[src/rtl/v_instr_queue.sv]
// Instruction queue between the scalar core and the vector decoder. Non-vector offers are dropped with a one-cycle illegal pulse.
// Optional same-cycle bypass into an empty queue when V_IQ_BYPASS_EN is defined.
module v_instr_queue #(
   parameter int DEPTH = 4
) (
   input  logic                     clk,
   input  logic                     nrst,
   input  logic                     flush,
   input  logic                     in_valid,
   output logic                     in_ready,
   input  logic [31:0]              in_instr,
   input  logic [31:0]              in_rs1,
   input  logic [31:0]              in_rs2,
   output logic                     out_valid,
   input  logic                     out_ready,
   output logic [31:0]              out_instr,
   output logic [31:0]              out_rs1,
   output logic [31:0]              out_rs2,
   output logic [$clog2(DEPTH):0]   count,
   output logic                     illegal
);

   localparam int PW = $clog2(DEPTH);
   localparam int CW = PW + 1;
   localparam logic [CW-1:0] DEPTH_C = CW'(DEPTH);

   logic [31:0]   mem_instr [DEPTH];
   logic [31:0]   mem_rs1   [DEPTH];
   logic [31:0]   mem_rs2   [DEPTH];

   logic [PW-1:0] head_q;
   logic [PW-1:0] tail_q;
   logic [CW-1:0] count_q;
   logic          illegal_q;

   logic          is_vec;
   logic          empty;
   logic          accept;
   logic          byp;
   logic          push;
   logic          pop_mem;

   always_comb begin
      is_vec = (in_instr[6:0] == 7'h57) || (in_instr[6:0] == 7'h07) ||
               (in_instr[6:0] == 7'h27);
   end

   assign empty    = (count_q == '0);
   assign in_ready = (count_q < DEPTH_C);
   assign accept   = in_valid && in_ready;

`ifdef V_IQ_BYPASS_EN
   // An empty queue forwards a vector offer straight to the decoder.
   assign byp = empty && !flush && in_valid && is_vec;
`else
   assign byp = 1'b0;
`endif

   // A bypassed entry that the decoder takes immediately is never stored.
   assign push    = accept && is_vec && !(byp && out_ready);
   assign pop_mem = out_ready && !empty;

   assign out_valid = !empty || byp;

   always_comb begin
      out_instr = '0;
      out_rs1   = '0;
      out_rs2   = '0;
      if (!empty) begin
         out_instr = mem_instr[head_q];
         out_rs1   = mem_rs1[head_q];
         out_rs2   = mem_rs2[head_q];
      end else if (byp) begin
         out_instr = in_instr;
         out_rs1   = in_rs1;
         out_rs2   = in_rs2;
      end
   end

   // Storage is not reset; occupancy alone decides what is visible.
   always_ff @(posedge clk) begin
      if (push && !flush) begin
         mem_instr[tail_q] <= in_instr;
         mem_rs1[tail_q]   <= in_rs1;
         mem_rs2[tail_q]   <= in_rs2;
      end
   end

   always_ff @(posedge clk or negedge nrst) begin
      if (!nrst) begin
         head_q    <= '0;
         tail_q    <= '0;
         count_q   <= '0;
         illegal_q <= 1'b0;
      end else if (flush) begin
         head_q    <= '0;
         tail_q    <= '0;
         count_q   <= '0;
         illegal_q <= 1'b0;
      end else begin
         if (push) begin
            tail_q <= tail_q + 1'b1;
         end
         if (pop_mem) begin
            head_q <= head_q + 1'b1;
         end
         count_q   <= count_q + CW'(push) - CW'(pop_mem);
         illegal_q <= accept && !is_vec;
      end
   end

   assign count   = count_q;
   assign illegal = illegal_q;

endmodule

[config.mk]
export PLATFORM = asap7
export DESIGN_NAME = v_instr_queue
export DESIGN_NICKNAME = d
export VERILOG_FILES = /design/src/rtl/v_instr_queue.sv
export SDC_FILE = /design/constraint.sdc
export NUM_CORES = 1
export LEC_CHECK = 0
export BUFFER_PORTS_ARGS = -buffer_cell BUFx3_ASAP7_75t_R
export CAP_MARGIN = 10
export CORE_MARGIN = 2.5
export CORE_UTILIZATION = 30
export CORNER = BC
export CTS_CLUSTER_SIZE = 28
export DETAILED_ROUTE_END_ITERATION = 8
export PLACE_DENSITY = 0.57
export SYNTH_ARGS = -nofsm -noshare
export SYNTH_HDL_FRONTEND = slang
export SYNTH_SLANG_ARGS = --single-unit
[constraint.sdc]
# times in ps, capacitances in fF
create_clock -name clk -period 220 [get_ports clk]
set_input_delay 44 -clock clk [delete_from_list [all_inputs] [get_ports clk]]
set_output_delay 44 -clock clk [all_outputs]
set_load 3 [all_outputs]
==> impl_results.md <==
- Critical Path RT: 176 ps
- Mapped cell area: 283 µm²
- DRT antenna net count: 0
- Cell row count: 113
- Worst-margin pin slew: 91.8 ps
- Hold Crit Class: in2reg
- Top_reg_cell synth: DFFHQNx1
- Clk slew on worst S/H paths: 16 ps
- Leak: 249 nW
- Synth Area per Inst: 0.123 µm²
- Final period utilization: 137%
- Vias in the first global route: 20200
- Status: finished, violations left
- Final Cell Area: 330 µm²
- First-pass GRT wire length: 12.0 mm
- Filler instances: 4299
- CTS tree: done
- Ratio of cells with drive above 1 in the final layout: 45.9%
- Worst slew margin relative to its limit: 71.3%
- Pin count of the biggest net entering global routing: 49
- Element type at the critical path end: output port
- FMAX: 3310 MHz
- Seq/Total Area, Yosys: 40.6%
- Period minus WS final: 302 ps
- Top Family by Delay on Critical Path: buffers and inverters
- Post-DP Area: 308 µm²
- Dpl ws: -3.85 ps
- P per Cell Area: 26500 nW/µm²
- Placed cell count: 2698
- Grt ovf: 0
- Clk_skew: 8.94 ps
- Full die area: 1280 µm²
- CP max stage delay: 43 ps
- WL/cell: 2.87 µm
- Starting density of the core: 30.3%
- Mapped Cells: 2296
- Die Y: 35.7 µm
- Synth top area share: 39.6%
- Cell taking the most area after synthesis: DFFHQNx1
- Root Driver: BUFx8
- Clock Path Buffers: 3
- # DRC: 0
- CTS H-Tree Depth: 1
- Dpl hpwl: 5.34 mm
- CP arrival: 258 ps
- Cts bufs inserted: 23
- Pre-antenna DRT Iters: 4
- I/O pin count: 203
- CP Cell Sequence: BUFx6f > BUFx6f > BUFx6f > NAND2x1 > OA211x2 > OA21x2 > BUFx3
- Vias per inst: 7.84
- Library cells used by synthesis: 33
- Crit path kind: reg2out
- DRT Wirelength: 8.17 mm
- CP max stage cell: DFFASRHQNx1
- Yosys reg bits: 392
- Core area: 936 µm²
- Die W: 35.7 µm
- RSZ-0062 raised after global routing: true
- Critical path's most frequent cell: BUFx6f
- Max Slew Vio Count: 0
- Critical Path Start Type: register
- Fin cells: 2845
- Max-cap viol count: 0
- Routability cong.: 0.547
- Worst-Skew Late Latency: 74 ps
- Sinks on Clock Net: 392
- Buf/Inv on CP: 4
- Vias: 22300
- Drt initial violations: 382
- Final WS setup: -82.4 ps
- Post-layout net count: 2648
- Violated checks: setup timing
- Antenna diodes: 0
- Critical Path Fanout Max: 15
- FFs w/ async S/R, synth: 2.04%
- Total GRT Usage: 7.34%
- Final setup viols: 99
- Leading post-synthesis cells by cell area: DFFHQNx1, OA21x2, OR4x1
- I/O Buffers: 202
- Total of warnings raised by yosys: 1
- Area grow syn2layout: 16.5%
- VDD IR max: 7420 µV
- Final Hold Fails: 0
-- layer usage --
layer | GRT usage (%) | wire length, µm
M6 | 0 | 0
M3 | 14.6 | 3830
M2 | 17.6 | 3360
M7 | 0 | 0
M5 | 1.30 | 225
M4 | 2.02 | 756
-- Yosys cell counts, types with 8 or more instances --
cell type,count
DFFASRHQNx1,8
NAND2x1,208
OA211x2,192
BUFx3,16
OA21x2,463
BUFx6f,23
BUFx4f,16
OR4x1,370
INVx1,389
BUFx2,180
DFFHQNx1,384
-- path summary, 6_finish.rpt --
kind / cells after the start / end / slack, ps / start
max in group asynchronous: 5 / tail_q[1]$_DFFE_PN0P_ / 187 / nrst
max reg2reg: 6 / mem_instr[2][0]$_DFFE_PP_ / -1 / count[2]$_DFF_PN0_
min in group asynchronous: 5 / head_q[0]$_DFFE_PN0P_ / 14 / nrst
min reg2reg: 1 / mem_instr[3][2]$_DFFE_PP_ / 34 / mem_instr[3][2]$_DFFE_PP_
max: 7 / out_rs1[28] / -82 / head_q[0]$_DFFE_PN0P_
min: 3 / mem_rs2[1][10]$_DFFE_PP_ / 6 / in_rs2[10]
-- cells by family (layout without fill, tap and decap cells) --
logic type	after synthesis	in the layout	synth area share [%]
other	1	8	0.0155
flip-flops	392	392	40.6
XOR/XNOR	1	1	0.0567
buffers and inverters	624	883	13.0
adder cells (fa/ha/maj)	2	2	0.118
AND/OR/NAND/NOR	608	608	21.0
AO/OA/AOI/OAI	668	668	25.2
-- power by group --
part,switching [W],total [W],internal (W)
sequential,0.000117,0.00306,0.00295
combinational,0.00168,0.00346,0.00179
clock,0.000998,0.00223,0.00123
total,0.00279,0.00876,0.00596
-- through the flow --
| step | hold WS (ps) | setup TNS [ps] | utilization, % | total power (W) |
|---|---|---|---|---|
| 2_1_floorplan | 27.1 | -1.78 | - | 0.00542 |
| 3_3_place_gp | 34.0 | -282 | 32.9 | 0.00633 |
| 3_5_place_dp | 33.9 | -164 | 32.9 | 0.00635 |
| 4_1_cts | 0.322 | -7402 | 35.0 | 0.00873 |
| 5_1_grt | 0.160 | -8158 | 35.2 | 0.00901 |
| 6_report | 5.51 | -7152 | 35.2 | 0.00876 |
-- registers in the layout, indices dropped and copies added (netlist names) --
signal,cells
mem_instr,128
mem_rs1,128
mem_rs2,128
count,3
head_q,2
tail_q,2
illegal,1
-- cells in the final DEF, fill, tap and decap left out, types with 7 or more instances in the layout --
cell	Yosys	layout
BUFx12f	0	17
OA211x2	192	192
BUFx3	16	246
BUFx4f	16	7
INVx1	389	387
NAND2x1	208	207
TIEHIx1	1	8
BUFx2	180	90
BUFx8	0	8
OA21x2	463	463
BUFx16f	0	20
DFFHQNx1	384	384
OR4x1	370	365
BUFx6f	23	93
DFFASRHQNx1	8	8
-- timing repair --
action / 4_1_cts / 5_1_grt
cloned: 8 / 2
endpoints found under the setup margin: 98 / 121
resized for setup: 53 / 31
pin swaps: 2 / 32
hold buffers: 87 / 1
setup buffers: 7 / 1
hold endpoints to repair: 283 / 1
-- layout make-up --
type | instances | area (µm²) | share of cell area (%)
clock buffers | 38 | 9.68 | 2.94
clock inverters | 3 | 0.233 | 0.0707
inverters | 389 | 17.2 | 5.20
multi-input cells | 1279 | 132 | 39.9
flip-flops and latches | 392 | 115 | 34.9
well taps | 283 | 8.25 | 2.50
tie cells | 8 | 0.350 | 0.106
repair buffers | 452 | 47.5 | 14.4
repair inverters | 1 | 0.0437 | 0.0133
-- worst reg2reg max path, stage delays in order (launching register included) --
cell,delay (ps)
DFFASRHQNx1,46
BUFx6f,18
NAND2x2,10
OR4x2,36
BUFx24,24
OR3x1,59
NAND2x1,12
(Power assumes the default switching activity.)
